==> src/rtl/uart_pkg.sv <==
// Shared definitions for the 16x-oversampling UART receiver: FSM state codes,
// parity-mode selectors and oversampling constants.
package uart_pkg;

    // Raw 3-bit state codes; the enum below is built on them so that both
    // forms stay in step.
    localparam logic [2:0] ST_IDLE   = 3'd0;
    localparam logic [2:0] ST_START  = 3'd1;
    localparam logic [2:0] ST_DATA   = 3'd2;
    localparam logic [2:0] ST_PARITY = 3'd3;
    localparam logic [2:0] ST_STOP   = 3'd4;
    localparam logic [2:0] ST_BREAK  = 3'd5;

    typedef enum logic [2:0] {
        S_IDLE   = ST_IDLE,
        S_START  = ST_START,
        S_DATA   = ST_DATA,
        S_PARITY = ST_PARITY,
        S_STOP   = ST_STOP,
        S_BREAK  = ST_BREAK
    } rx_state_e;

    // Parity-mode selectors for P_PARITY.
    localparam int PAR_NONE = 0;
    localparam int PAR_ODD  = 1;
    localparam int PAR_EVEN = 2;

    // Ticks per bit and the tick indices at which the line is sampled.
    localparam int         OVERSAMPLE = 16;
    localparam logic [3:0] MID_TICK   = 4'd7;
    localparam logic [3:0] LAST_TICK  = 4'(OVERSAMPLE - 1);

    // Given the XOR of all data bits and the received parity bit, report
    // whether that combination violates the selected parity mode.
    function automatic logic parity_error(input int mode, input logic xor_all);
        if (mode == PAR_EVEN) begin
            return xor_all;
        end
        return !xor_all;
    endfunction

endpackage

==> src/rtl/uart_rx_sync.sv <==
// Multi-stage synchronizer for the asynchronous rx pin. Resets to the idle
// line level so that reset release never looks like a start edge. Also
// keeps one extra registered copy for falling-edge detection.
module uart_rx_sync #(
    parameter int P_SYNC_STAGES = 2
) (
    input  logic clk_i,
    input  logic rst_ni,
    input  logic rx_i,
    output logic rx_s_o,
    output logic rx_prev_o
);

    logic [P_SYNC_STAGES-1:0] sync_q;
    logic                     prev_q;

    // Shift the raw pin through the chain; prev_q lags the synchronized value by one CLK.
    always_ff @(posedge clk_i or negedge rst_ni) begin
        if (!rst_ni) begin
            sync_q <= '1;
            prev_q <= 1'b1;
        end else begin
            sync_q <= {sync_q[P_SYNC_STAGES-2:0], rx_i};
            prev_q <= sync_q[P_SYNC_STAGES-1];
        end
    end

    assign rx_s_o    = sync_q[P_SYNC_STAGES-1];
    assign rx_prev_o = prev_q;

endmodule

==> src/rtl/uart_rx_x16.sv <==
// UART receiver driven by a 16x baud tick. Finds the start edge, checks the
// start bit at mid-bit, then samples data/parity/stop bits every 16 ticks.
// Outputs one-CLK valid / frame_err strobes with the word held on data_out.
module uart_rx_x16
    import uart_pkg::*;
#(
    parameter int P_DATA_BITS   = 8,
    parameter int P_PARITY      = 0,
    parameter int P_SYNC_STAGES = 2
) (
    input  logic                   CLK,
    input  logic                   RST_N,
    input  logic                   tick_x16,
    input  logic                   rx,
    output logic [P_DATA_BITS-1:0] data_out,
    output logic                   valid,
    output logic                   parity_err,
    output logic                   frame_err,
    output logic                   busy
);

    localparam logic       HAS_PARITY = (P_PARITY != PAR_NONE);
    localparam logic [3:0] LAST_BIT   = 4'(P_DATA_BITS - 1);

    logic rx_s;
    logic rx_prev;

    rx_state_e              state_q;
    logic [3:0]             tick_cnt_q;
    logic [3:0]             bit_cnt_q;
    logic [P_DATA_BITS-1:0] shift_q;
    logic                   err_p_q;
    logic                   done_q;     // good stop bit seen; publish the word next CLK
    logic [P_DATA_BITS-1:0] data_q;
    logic                   valid_q;
    logic                   perr_q;
    logic                   ferr_q;

    uart_rx_sync #(
        .P_SYNC_STAGES (P_SYNC_STAGES)
    ) u_sync (
        .clk_i     (CLK),
        .rst_ni    (RST_N),
        .rx_i      (rx),
        .rx_s_o    (rx_s),
        .rx_prev_o (rx_prev)
    );

    // Frame FSM: tick counting, bit sampling, shift register and output strobes.
    always_ff @(posedge CLK or negedge RST_N) begin
        if (!RST_N) begin
            state_q    <= S_IDLE;
            tick_cnt_q <= '0;
            bit_cnt_q  <= '0;
            shift_q    <= '0;
            err_p_q    <= 1'b0;
            done_q     <= 1'b0;
            data_q     <= '0;
            valid_q    <= 1'b0;
            perr_q     <= 1'b0;
            ferr_q     <= 1'b0;
        end else begin
            // Strobes are single-cycle unless set again below.
            valid_q <= 1'b0;
            perr_q  <= 1'b0;
            ferr_q  <= 1'b0;
            done_q  <= 1'b0;

            // The FSM is already back in IDLE here, so a new start edge can
            // be accepted in the same cycle the word is published.
            if (done_q) begin
                data_q  <= shift_q;
                valid_q <= 1'b1;
                perr_q  <= err_p_q;
            end

            case (state_q)
                S_IDLE: begin
                    tick_cnt_q <= '0;
                    if (rx_prev && !rx_s) begin
                        state_q <= S_START;
                    end
                end

                // Confirm the start bit at its centre; a high line means a glitch.
                S_START: begin
                    if (tick_x16) begin
                        if (tick_cnt_q == MID_TICK) begin
                            if (rx_s) begin
                                state_q <= S_IDLE;
                            end else begin
                                tick_cnt_q <= '0;
                                bit_cnt_q  <= '0;
                                err_p_q    <= 1'b0;
                                state_q    <= S_DATA;
                            end
                        end else begin
                            tick_cnt_q <= tick_cnt_q + 4'd1;
                        end
                    end
                end

                // From here on the counter free-runs 0..15 so each sample
                // lands 16 ticks after the previous mid-bit point.
                S_DATA: begin
                    if (tick_x16) begin
                        tick_cnt_q <= tick_cnt_q + 4'd1;
                        if (tick_cnt_q == LAST_TICK) begin
                            shift_q   <= {rx_s, shift_q[P_DATA_BITS-1:1]};
                            bit_cnt_q <= bit_cnt_q + 4'd1;
                            if (bit_cnt_q == LAST_BIT) begin
                                state_q <= HAS_PARITY ? S_PARITY : S_STOP;
                            end
                        end
                    end
                end

                S_PARITY: begin
                    if (tick_x16) begin
                        tick_cnt_q <= tick_cnt_q + 4'd1;
                        if (tick_cnt_q == LAST_TICK) begin
                            err_p_q <= parity_error(P_PARITY, ^{shift_q, rx_s});
                            state_q <= S_STOP;
                        end
                    end
                end

                // Return to IDLE at mid-stop so back-to-back frames need no gap.
                S_STOP: begin
                    if (tick_x16) begin
                        tick_cnt_q <= tick_cnt_q + 4'd1;
                        if (tick_cnt_q == LAST_TICK) begin
                            if (rx_s) begin
                                done_q  <= 1'b1;
                                state_q <= S_IDLE;
                            end else begin
                                ferr_q  <= 1'b1;
                                state_q <= S_BREAK;
                            end
                        end
                    end
                end

                // A held-low line must return high before another frame is accepted.
                S_BREAK: begin
                    if (rx_s) begin
                        state_q <= S_IDLE;
                    end
                end

                default: begin
                    state_q <= S_IDLE;
                end
            endcase
        end
    end

    assign data_out   = data_q;
    assign valid      = valid_q;
    assign parity_err = perr_q;
    assign frame_err  = ferr_q;
    assign busy       = (state_q != S_IDLE);

endmodule

==> config.mk <==
export PLATFORM = asap7
export DESIGN_NAME = uart_rx_x16
export DESIGN_NICKNAME = d
export VERILOG_FILES = /design/src/rtl/uart_pkg.sv /design/src/rtl/uart_rx_sync.sv /design/src/rtl/uart_rx_x16.sv
export SDC_FILE = /design/constraint.sdc
export NUM_CORES = 1
export LEC_CHECK = 0
export ABC_AREA = 0
export BUFFER_PORTS_ARGS = -buffer_cell BUFx2_ASAP7_75t_R
export CAP_MARGIN = 5
export CORE_MARGIN = 1
export CORE_UTILIZATION = 35
export CORNER = BC
export CTS_BUF_LIST = BUFx8_ASAP7_75t_R
export DETAILED_ROUTE_END_ITERATION = 16
export PLACE_DENSITY = 0.59
export SYNTH_ARGS = -nofsm -noshare
export SYNTH_HDL_FRONTEND = slang
export SYNTH_HIERARCHICAL = 1
export SYNTH_MINIMUM_KEEP_SIZE = 0
export SYNTH_SLANG_ARGS = --single-unit
==> constraint.sdc <==
# times in ps, capacitances in fF
create_clock -name CLK -period 236 [get_ports CLK]
set_input_delay 0 -clock CLK [delete_from_list [all_inputs] [get_ports CLK]]
set_output_delay 0 -clock CLK [all_outputs]
set_load 1 [all_outputs]
==> asap7_excerpts/config.mk <==
# Some lines of asap7/config.mk
# The design's config.mk overrides what is set with ?=.
export DONT_USE_CELLS          = *x1p*_ASAP7* *xp*_ASAP7*
export DONT_USE_CELLS          += SDF* ICG*
export PLACE_DENSITY ?= 0.60
export MIN_ROUTING_LAYER       ?= M2
export MIN_CLK_ROUTING_LAYER   ?= M4
export MAX_ROUTING_LAYER       ?= M7
==> asap7_excerpts/tech.lef <==
# Some lines of asap7/lef/asap7_tech_1x_201209.lef
LAYER M1
  TYPE ROUTING ;
  DIRECTION VERTICAL ;
  PITCH 0.036 ;
  WIDTH 0.018 ;
END M1
LAYER M2
  TYPE ROUTING ;
  DIRECTION HORIZONTAL ;
  WIDTH 0.018 ;
  PITCH 0.045 0.036 ;
END M2
LAYER M3
  TYPE ROUTING ;
  DIRECTION VERTICAL ;
  PITCH 0.036 ;
  WIDTH 0.018 ;
END M3
LAYER M4
  TYPE ROUTING ;
  DIRECTION HORIZONTAL ;
  PITCH 0.048 ;
  WIDTH 0.024 ;
END M4
LAYER M5
  TYPE ROUTING ;
  DIRECTION VERTICAL ;
  PITCH 0.048 ;
  WIDTH 0.024 ;
END M5
LAYER M6
  TYPE ROUTING ;
  DIRECTION HORIZONTAL ;
  PITCH 0.064 ;
  WIDTH 0.032 ;
END M6
LAYER M7
  TYPE ROUTING ;
  DIRECTION VERTICAL ;
  PITCH 0.064 ;
  WIDTH 0.032 ;
  TYPE ROUTING ;
  DIRECTION VERTICAL ;
END M7
# Some lines of asap7/lef/asap7sc7p5t_28_R_1x_220121a.lef
SITE asap7sc7p5t
  CLASS CORE ;
  SIZE 0.054 BY 0.270 ;
END asap7sc7p5t
==> asap7_excerpts/setRC.tcl <==
# Some lines of asap7/setRC.tcl
# kohm/um and fF/um, for estimates until the routed wires are extracted.
set_layer_rc -layer M2 -resistance 4.62311E-02 -capacitance 1.84542E-01
set_layer_rc -layer M3 -resistance 3.63251E-02 -capacitance 1.53955E-01
set_layer_rc -layer M4 -resistance 2.03083E-02 -capacitance 1.89434E-01
set_layer_rc -layer M5 -resistance 1.93005E-02 -capacitance 1.71593E-01
set_layer_rc -layer M6 -resistance 1.18619E-02 -capacitance 1.76146E-01
set_layer_rc -layer M7 -resistance 1.25311E-02 -capacitance 1.47030E-01
set_wire_rc -signal -resistance 3.23151E-02 -capacitance 1.73323E-01
set_wire_rc -clock -resistance 5.13971E-02 -capacitance 1.44549E-01
==> asap7_excerpts/cells.lib <==
/* An excerpt, not the whole library; the values are those that the flow read. It holds, for a
   selection of cell families, the type with the most total area after synthesis. It also covers
   part of the worst setup path after layout. Delay tables are given for some arcs of that path. All
   files have the units and conditions of the first. Other cells, attributes and tables are omitted.
   */
/* asap7/lib/NLDM/asap7sc7p5t_INVBUF_RVT_FF_nldm_220122.lib.gz */
library (asap7sc7p5t_INVBUF_RVT_FF_nldm_211120) {
  delay_model : table_lookup;
  capacitive_load_unit (1,ff);
  leakage_power_unit : "1pW";
  time_unit : "1ps";
  voltage_unit : "1V";
  nom_temperature : 0;
  nom_voltage : 0.77;
  operating_conditions (PVT_0P77V_0C) {
    process : 1;
    temperature : 0;
    voltage : 0.77;
  }
  cell (INVx1_ASAP7_75t_R) {
    area : 0.04374;
    leakage_power () {
      value : 32.6162;
    }
    pin (Y) {
      direction : output;
      function : "!A";
    }
    pin (A) {
      direction : input;
      capacitance : 0.683716;
      rise_capacitance : 0.683678;
      fall_capacitance : 0.683716;
    }
  }
}
/* asap7/lib/NLDM/asap7sc7p5t_OA_RVT_FF_nldm_211120.lib.gz */
library (asap7sc7p5t_OA_RVT_FF_nldm_211120) {
  lu_table_template (delay_template_7x7_x1) {
    variable_1 : input_net_transition;
    variable_2 : total_output_net_capacitance;
  }
  cell (OA211x2_ASAP7_75t_R) {
    area : 0.11664;
    pin (Y) {
      direction : output;
      function : "(A1 * B * C) + (A2 * B * C)";
      timing () {
        related_pin : "A1";
        timing_sense : positive_unate;
        timing_type : combinational;
        cell_rise (delay_template_7x7_x1) {
          index_1 ("5, 10, 20, 40, 80, 160, 320");
          index_2 ("1.44, 2.88, 5.76, 11.52, 23.04, 46.08, 92.16");
          values ( \
            "19.359, 22.2435, 27.0076, 35.3296, 50.8627, 81.2559, 141.809", \
            "20.7787, 23.5675, 28.3545, 36.6793, 52.2151, 82.6145, 143.169", \
            "23.5121, 26.3686, 31.1376, 39.4683, 55.003, 85.4034, 145.958", \
            "28.0014, 30.8976, 35.7234, 44.0786, 59.5893, 89.9978, 150.557", \
            "33.9644, 36.8678, 41.6748, 50.0743, 65.5818, 96.2303, 156.845", \
            "41.4382, 44.5349, 49.4355, 57.8493, 73.4317, 103.985, 165.014", \
            "50.4811, 53.9209, 59.2136, 67.7377, 83.2293, 113.633, 174.25" \
          );
        }
      }
    }
    pin (A1) {
      direction : input;
      capacitance : 0.541166;
      rise_capacitance : 0.536639;
      fall_capacitance : 0.541166;
    }
    pin (A2) {
      direction : input;
      capacitance : 0.570419;
      rise_capacitance : 0.570067;
      fall_capacitance : 0.570419;
    }
    pin (B) {
      direction : input;
      capacitance : 0.437017;
      rise_capacitance : 0.437017;
      fall_capacitance : 0.430291;
    }
    pin (C) {
      direction : input;
      capacitance : 0.447261;
      rise_capacitance : 0.447261;
      fall_capacitance : 0.439142;
    }
  }
  cell (OA21x2_ASAP7_75t_R) {
    area : 0.10206;
    leakage_power () {
      value : 118.393;
    }
    pin (Y) {
      direction : output;
      function : "(A1 * B) + (A2 * B)";
    }
    pin (A1) {
      direction : input;
      capacitance : 0.618357;
      rise_capacitance : 0.61012;
      fall_capacitance : 0.618357;
    }
    pin (A2) {
      direction : input;
      capacitance : 0.64849;
      rise_capacitance : 0.64849;
      fall_capacitance : 0.648421;
    }
    pin (B) {
      direction : input;
      capacitance : 0.636321;
      rise_capacitance : 0.636321;
      fall_capacitance : 0.629252;
    }
  }
}
/* asap7/lib/NLDM/asap7sc7p5t_SIMPLE_RVT_FF_nldm_211120.lib.gz */
library (asap7sc7p5t_SIMPLE_RVT_FF_nldm_250407) {
  lu_table_template (delay_template_7x7) {
    variable_1 : input_net_transition;
    variable_2 : total_output_net_capacitance;
  }
  cell (NAND2x1_ASAP7_75t_R) {
    area : 0.08748;
    cell_leakage_power : 73.0228;
    leakage_power () {
      value : 73.0228;
    }
    pin (Y) {
      direction : output;
      function : "(!A) + (!B)";
    }
    pin (A) {
      direction : input;
      capacitance : 1.07898;
      rise_capacitance : 1.07898;
      fall_capacitance : 1.04531;
    }
    pin (B) {
      direction : input;
      capacitance : 1.08055;
      rise_capacitance : 1.07894;
      fall_capacitance : 1.08055;
    }
  }
  cell (OR3x2_ASAP7_75t_R) {
    area : 0.10206;
    pin (Y) {
      direction : output;
      function : "(A) + (B) + (C)";
      timing () {
        related_pin : "B";
        timing_sense : positive_unate;
        timing_type : combinational;
        cell_rise (delay_template_7x7) {
          index_1 ("5, 10, 20, 40, 80, 160, 320");
          index_2 ("1.44, 2.88, 5.76, 11.52, 23.04, 46.08, 92.16");
          values ( \
            "12.0318, 14.27, 18.304, 26.0259, 41.2897, 71.7124, 132.494", \
            "13.5939, 15.8277, 19.8661, 27.596, 42.8662, 73.2882, 134.08", \
            "16.2058, 18.453, 22.5032, 30.2436, 45.5139, 75.9558, 136.753", \
            "19.6986, 21.9849, 26.0502, 33.8443, 49.1287, 79.5761, 140.361", \
            "24.005, 26.3966, 30.5144, 38.2967, 53.6134, 84.0855, 144.866", \
            "28.9403, 31.5504, 35.8166, 43.5949, 58.8459, 89.2975, 150.195", \
            "33.5058, 36.5567, 41.1998, 49.1488, 64.3629, 94.7786, 155.537" \
          );
        }
      }
    }
    pin (A) {
      direction : input;
      capacitance : 0.654571;
      rise_capacitance : 0.654571;
      fall_capacitance : 0.653536;
    }
    pin (B) {
      direction : input;
      capacitance : 0.613134;
      rise_capacitance : 0.601292;
      fall_capacitance : 0.613134;
    }
    pin (C) {
      direction : input;
      capacitance : 0.643408;
      rise_capacitance : 0.630368;
      fall_capacitance : 0.643408;
    }
  }
}
/* asap7/lib/NLDM/asap7sc7p5t_SEQ_RVT_FF_nldm_220123.lib */
library (asap7sc7p5t_SEQ_RVT_FF_nldm_220123) {
  lu_table_template (delay_template_7x7) {
    variable_1 : input_net_transition;
    variable_2 : total_output_net_capacitance;
  }
  cell (DFFASRHQNx1_ASAP7_75t_R) {
    area : 0.37908;
    leakage_power () {
      value : 190.671;
    }
    pin (QN) {
      direction : output;
      function : "IQN";
      timing () {
        related_pin : "CLK";
        timing_sense : non_unate;
        timing_type : rising_edge;
        cell_fall (delay_template_7x7) {
          index_1 ("5, 10, 20, 40, 80, 160, 320");
          index_2 ("0.72, 1.44, 2.88, 5.76, 11.52, 23.04, 46.08");
          values ( \
            "36.5224, 40.4407, 46.7566, 56.3899, 71.9257, 99.6584, 153.253", \
            "38.0546, 41.9779, 48.2945, 57.9249, 73.4601, 101.169, 154.744", \
            "40.8568, 44.7739, 51.0991, 60.73, 76.2625, 103.966, 157.508", \
            "45.0069, 48.9207, 55.2367, 64.8754, 80.4174, 108.155, 161.747", \
            "50.5199, 54.4289, 60.7485, 70.3828, 85.9414, 113.695, 167.257", \
            "57.7569, 61.6462, 67.9493, 77.5765, 93.1119, 120.851, 174.49", \
            "66.8251, 70.6945, 76.9778, 86.5942, 102.135, 129.85, 183.41" \
          );
        }
      }
    }
    pin (CLK) {
      direction : input;
      capacitance : 0.503152;
      rise_capacitance : 0.503152;
      fall_capacitance : 0.502958;
    }
    pin (D) {
      direction : input;
      capacitance : 0.623429;
      rise_capacitance : 0.623429;
      fall_capacitance : 0.620511;
    }
    pin (RESETN) {
      direction : input;
      capacitance : 0.802909;
      rise_capacitance : 0.802909;
      fall_capacitance : 0.800303;
    }
    pin (SETN) {
      direction : input;
      capacitance : 1.16446;
      rise_capacitance : 1.16211;
      fall_capacitance : 1.16446;
    }
    ff (IQN,IQNN) {
      clear : "!SETN";
      clocked_on : "CLK";
      next_state : "!D";
      preset : "!RESETN";
    }
  }
}
== After elaboration in Yosys (flattened, before gate mapping) ==
Index checks and enable logic that the tools add are counted.
Word-level totals
  register bits after elaboration: 35
  latch bits: 0
  RAM bits: 0
  bits in read-only memories: 0
  input bits: 4
  output and inout port bits: 12
  memories: 0
Cells by class
  add/subtract/negate cells: 2
  multipliers: 0
  divide/modulo/power cells: 0
  $lt $le $gt $ge: 0
  eq/ne operators: 22
  shifts and indexed selects: 0
  muxes and demuxes: 40
  bitwise logic cells: 0
  reduce and logical (&&, ||, !) cells: 15
Operator list (count)
  3-bit two-way mux: 12
  4-bit two-way mux: 8
  2-bit != test, second input constant: 11
  3-bit one-hot mux with 6 select lines: 1
  1-bit two-way mux: 15
  4-bit one-hot mux with 3 select lines: 1
  6-bit AND reduction: 2
  11-bit AND reduction: 1
  9-bit parity: 1
  4-bit by 1-bit adder with 4-bit output, second input constant: 2
  4-bit by 3-bit == test with 1-bit output, second input constant: 2
  4-bit one-hot mux with 2 select lines: 1
  3-bit by 2-bit == test with 1-bit output, second input constant: 2
  3-bit == test, second input constant: 2
  3-bit nonzero test: 2
  4-bit == test, second input constant: 1
  2-bit by 1-bit != test with 1-bit output, second input constant: 2
  4-bit AND reduction: 1
  2-bit nonzero test: 2
  3-bit by 1-bit == test with 1-bit output, second input constant: 1
  3-bit zero test: 1
  3-bit != test, second input constant: 1
  3-bit AND reduction: 1
  3-bit OR reduction: 1
  other kinds (4): 5

== Logic depth before layout (Yosys ltp) ==
  depth after elaboration: 5
  gate-level depth with buffers: 8
  gate-level depth less buffers: 6

== By module ==
Netlist, hierarchy kept.
Modules (own cells, without submodules)
  uart_rx_x16: instances 1, cells each 182, area each 26.375 µm², seq. area each 12.131 µm²
  uart_rx_sync: instances 1, cells each 7, area each 1.400 µm², seq. area each 1.137 µm²

== Worst setup path before layout ==
No wires, ideal clock.
  path kind: register to register
  start point: register tick_cnt_q[0]
  end point: register shift_q[3]
  setup time: 14.7 ps
  data arrival time: 169.2 ps
  required time: 221.3 ps
  slack: 52.1 ps
  cell stages (with the launch flop): 7
  buffers on the path: 1
  period minus slack after synthesis: 183.9 ps
  cell sequence: DFFASRHQNx1 -> NOR3x1 -> AND3x1 -> BUFx3 -> NAND2x2 -> NAND2x1 -> OA21x2
Between the ends
  cells in the longest elaborated chain, start to end: 2
RTL lines
  start: declaration: RTL line uart_rx_x16.sv:29  | logic [3:0] tick_cnt_q;
  start signal: assignment: RTL line uart_rx_x16.sv:98  | tick_cnt_q <= tick_cnt_q + 4'd1;
  start signal: assignment: RTL line uart_rx_x16.sv:107  | tick_cnt_q <= tick_cnt_q + 4'd1;
  start signal: assignment: RTL line uart_rx_x16.sv:120  | tick_cnt_q <= tick_cnt_q + 4'd1;
  4-bit == test: RTL line uart_rx_x16.sv:108  | if (tick_cnt_q == LAST_TICK) begin
  3-bit AND reduction (no source line)
  end signal: assignment: RTL line uart_rx_x16.sv:109  | shift_q <= {rx_s, shift_q[P_DATA_BITS-1:1]};
  end: declaration: RTL line uart_rx_x16.sv:31  | logic [P_DATA_BITS-1:0] shift_q;
No other way between the ends.
A chain may end at the register's enable or synchronous reset.

== Worst setup path in the final report ==
  start point: register state_q[0]
  end point: register bit_cnt_q[3]
Between the ends
  cells in the longest elaborated chain, start to end: 3
  elaborated cells between the ends (all ways): 10
  classes of those cells: 7 x eq/ne; 1 x mux; 2 x reduce/logical
RTL lines
  start: declaration: RTL line uart_rx_x16.sv:28  | rx_state_e state_q;
  start signal: assignment: RTL line uart_rx_x16.sv:112  | state_q <= HAS_PARITY ? S_PARITY : S_STOP;
  3-bit by 1-bit == test with 1-bit output or 3-bit by 2-bit == test with 1-bit output (tied branches): RTL line uart_rx_x16.sv:77  | case (state_q)
  2-bit != test (no source line) or 2-bit nonzero test (tied branches)
  6-bit AND reduction (no source line)
  end signal: assignment: RTL line uart_rx_x16.sv:110  | bit_cnt_q <= bit_cnt_q + 4'd1;
  end: declaration: RTL line uart_rx_x16.sv:30  | logic [3:0] bit_cnt_q;
Parallel ways exist; a longest one is shown, timed or not.

== The excerpt's cells in the synthesized netlist ==
Cells by type
  DFFASRHQNx1: count 35, area of all instances 13.268 µm²
  NAND2x1: count 14, area of all instances 1.225 µm²
  OA21x2: count 12, area of all instances 1.225 µm²
  INVx1: count 27, area of all instances 1.181 µm²
  OA211x2: count 3, area of all instances 0.350 µm²
  OR3x2: count 1, area of all instances 0.102 µm²
  types not in the excerpt (32): count 97, area of all instances 10.425 µm²
  all cells: count 189, area of all instances 27.775 µm²

== Worst setup path after layout, arc by arc ==
With extracted wires. A load is pins plus wire; the timer also models wire resistance, so a delay can differ from the table's value at that load.
Launch
  path kind: register to register
  clock arrival at the launching flip-flop: 35.9 ps
Arcs
  DFFASRHQNx1: pins CLK -> QN, edges rise -> fall, input wire delay 0.0 ps, slew at the input 11.8 ps, fanout 9, load capacitance 8.28 fF, cell delay 64.6 ps
  INVx2: pins A -> Y, edges fall -> rise, input wire delay 1.4 ps, slew at the input 55.5 ps, fanout 7, load capacitance 5.98 fF, cell delay 24.2 ps
  AND4x1: pins A -> Y, edges rise -> rise, input wire delay 0.6 ps, slew at the input 30.8 ps, fanout 1, load capacitance 0.61 fF, cell delay 24.4 ps
  OA211x2: pins A1 -> Y, edges rise -> rise, input wire delay 0.0 ps, slew at the input 10.0 ps, fanout 8, load capacitance 7.91 fF, cell delay 31.0 ps
  AND4x1: pins D -> Y, edges rise -> rise, input wire delay 1.3 ps, slew at the input 30.7 ps, fanout 1, load capacitance 0.71 fF, cell delay 23.9 ps
  OR3x2: pins B -> Y, edges rise -> rise, input wire delay 0.1 ps, slew at the input 10.6 ps, fanout 1, load capacitance 0.73 fF, cell delay 12.7 ps
At the end point
  data arrival time: 220.0 ps
  required time: 258.3 ps
  slack: 38.4 ps

==> summary.txt <==
Floorplan
  – Die W: 10.91 um
  – Initial Utilization: 0.3630
  – Num ports: 16
  – Die area: 119.0 um^2
  – Core Footprint: 76.52 um^2
  – Row count: 32
  – Die Ht: 10.91 um

Global routing
  – Pin count of the biggest net entering global routing: 20
  – Total track usage: 0.05013
  – First-pass GRT wire length: 772 um
  – Vias in the first global route: 1651
  – Grt ovf: 0

Timing
  – Final Hold Viols: 0
  – Max Freq: 5060 MHz
  – Slew HR: 0.7130
  – Skew final: 2.063 ps
  – Slew Limit Fails: 0
  – Crit path time final: 197.6 ps
  – Final setup fails: 0
  – Unrepaired setup endpoints after global routing: false
  – Slew @ Worst Pin: 91.86 ps
  – Final worst path period share: 0.8375
  – Sum Neg Setup Slack: 0 ps

Clock network
  – CTS tree: done
  – CTS H-tree depth: 2
  – Worst-Skew Late Latency: 36 ps
  – Clk root buf: BUFx8
  – Buffer count from post-CTS setup fixing: 0
  – Total CTS buffers: 5
  – Clock Sinks: 35
  – Clock transition at the registers of the reported paths: 12 ps
  – Post-CTS resize count: 0
  – Maximum root-to-sink buffer count: 2
  – Post-CTS Hold Buffers: 8

Finish
  – FF/Latch Area: 13.27 um^2
  – Area occupied by multi-input gates: 12.13 um^2
  – Final net count: 252
  – Fill cell count: 432
  – Area delta synth->final: 20.05%
  – Ant. Diodes: 0
  – Share of layout cells above drive strength 1: 0.3012
  – Non-filler cells, final: 313

Worst setup path
  – Crit path buffers/inverters: 1
  – Cell mode on critical path: AND4x1
  – Critical path type: reg -> reg
  – CP Data Arrival Time: 220 ps
  – CP Max Fanout: 9
  – Reg2Reg Setup Slack: 38 ps
  – Worst setup SP type: flop
  – Crit-path cells: INVx2, AND4x1, OA211x2, AND4x1, OR3x2
  – Critical path's slowest cell: DFFASRHQNx1
  – Worst reg2reg startpoint: state_q[0]
  – Number of cells on the worst reg-to-reg path: 5
  – Worst EP required: 258 ps
  – FF-to-FF End: bit_cnt_q[3]
  – CP peak stage delay: 65 ps
  – Top delay family on crit path: flip-flops
  – Critical Path End Type: flop

Synth
  – Ys flop type: DFFASRHQNx1
  – Seq/Total Area, Yosys: 0.4777
  – Warnings, synthesis: 33
  – Cell variety after synth: 38
  – Ys async rst share: 1.000
  – Synth Cell Area: 27.78 um^2
  – Mean area per synthesized cell: 0.1470 um^2
  – Flop and latch count out of synthesis: 35
  – Synthesized instance count: 189

Detailed routing
  – M2 wire length: 188 um
  – Antenna Violating Nets Remaining: 0
  – M3 wire length: 225 um
  – 1st-pass router iterations: 3
  – Via count: 1831
  – DR vias/cell: 5.850
  – DR WL/cell: 1.435 um
  – M4 Wirelength: 19 um
  – First DRT Iteration DRCs: 63
  – Final WL: 449 um
  – DR DRC count: 0

Power and ir drop
  – PwrDens: 19120 nW/um^2
  – Peak VDD IR: 0.003896 V
  – Leakage: 16.99 nW

Worst hold path
  – Hold Crit Start: tick_x16
  – Worst Hold Depth: 5
  – Min-Delay Path Class: in -> reg
  – Hold endpoint: err_p_q

Place
  – Hpwl dp: 314.3 um
  – I/O Buffers: 15
  – Routability Congestion: 0.5227
  – Inst Count DP: 297

Run
  – Max Cap Viol: 0

Outcome
  – Status: finished clean
cells in the final DEF, fill, tap and decap left out, types with 5 or more instances in the layout:
| master | n |
|---|---|
| XNOR2x2 | 6 |
| OA21x2 | 12 |
| INVx1 | 28 |
| AND2x2 | 5 |
| NAND2x1 | 14 |
| AND3x1 | 11 |
| BUFx2 | 23 |
| BUFx8 | 5 |
| AND4x1 | 6 |
| NOR2x1 | 8 |
| DFFASRHQNx1 | 35 |
| AO21x1 | 7 |
| OR3x1 | 6 |
| AOI21x1 | 7 |
| TIEHIx1 | 35 |
through the flow:
step	hold WS [ps]	instance area [um^2]	power, mW	worst slack [ps]	util
final	5.333	33.34	0.6374	38.35	0.4358
after global routing	6.164	33.34	0.6616	33.73	0.4358
after CTS	4.284	33.34	0.6403	40.74	0.4358
after detailed placement	1.130	31.70	0.4535	43.03	0.4143
after global placement	1.090	31.70	0.4523	43.97	0.4143
after floorplan	-25.79	29.22	0.4220	52.14	-
Yosys cell counts (2+ instances only):
cell type	n	area (um^2)
AO21x1	7	0.6124
OR2x2	2	0.1750
NOR2x1	8	0.6998
AND4x1	6	0.6124
BUFx6f	2	0.2916
INVx1	27	1.181
OA21x2	12	1.225
NAND2x1	14	1.225
OA211x2	3	0.3499
INVx3	3	0.2187
NOR3x1	3	0.4811
AND3x1	11	0.9623
OR3x1	6	0.5249
BUFx4f	2	0.2333
XNOR2x2	6	0.9623
AO21x2	2	0.2041
AOI21x1	7	0.8165
OAI21x1	3	0.3499
AO32x1	4	0.4666
AND5x1	2	0.2333
DFFASRHQNx1	35	13.27
AND2x2	5	0.4374
TIEHIx1	2	0.08748
BUFx2	3	0.2187
flip-flops by register name (all words and copies together), names as in the netlist, 2 cells and up:
signal and cells:
bit_cnt_q 4, data_out 8, shift_q 8, state_q 3, tick_cnt_q 4, u_sync/sync_q 2
logic make-up (layout without fill, tap and decap cells):
kind of cell | after synthesis | in the layout | share of synthesized area
simple gates | 62 | 62 | 0.2142
xor+xnor | 8 | 8 | 0.04672
buf+inv | 39 | 66 | 0.08241
flops | 35 | 35 | 0.4777
other cells | 2 | 35 | 0.003150
compound gates | 43 | 43 | 0.1759
worst max-delay path by stage:
stage / startpoint / end / slack, ps / cells after the start
floorplan: tick_cnt_q[0] / shift_q[3] / 52 / 6
global placement: state_q[2] / bit_cnt_q[1] / 44 / 5
detailed placement: state_q[2] / bit_cnt_q[3] / 43 / 5
CTS: state_q[2] / bit_cnt_q[3] / 41 / 5
global route: state_q[0] / bit_cnt_q[1] / 34 / 5
finish: state_q[0] / bit_cnt_q[3] / 38 / 5
layout make-up:
class,instances,share of cell area
tap,64,0.05597
inverter,31,0.04373
sequential,35,0.3979
multi-input combinational,113,0.3638
timing repair buffer,27,0.06078
clock buffer,5,0.02624
clock inverter,3,0.005684
tie,35,0.04591
worst reg2reg max path, delay by kind of cell (launching register included):
family / cells / stage delay (ps)
AO/OA/AOI/OAI: 1 / 31
flip-flops: 1 / 65
AND/OR/NAND/NOR: 3 / 63
buffers and inverters: 1 / 26
where the power goes:
part | switching, mW | internal [mW] | total, mW
Clock | 0.0831 | 0.101 | 0.184
Combinational | 0.126 | 0.102 | 0.228
Sequential | 0.0328 | 0.193 | 0.226
routing by layer:
| metal | share of wire | GRT usage |
|---|---|---|
| M2 | 0.42 | 0.1093 |
| M3 | 0.50 | 0.09882 |
| M4 | 0.042 | 0.01538 |
| M5 | 0.033 | 0.02153 |
| M6 | 0 | 0 |
| M7 | 0 | 0 |
Note: power is estimated with default switching activity, not from simulation.
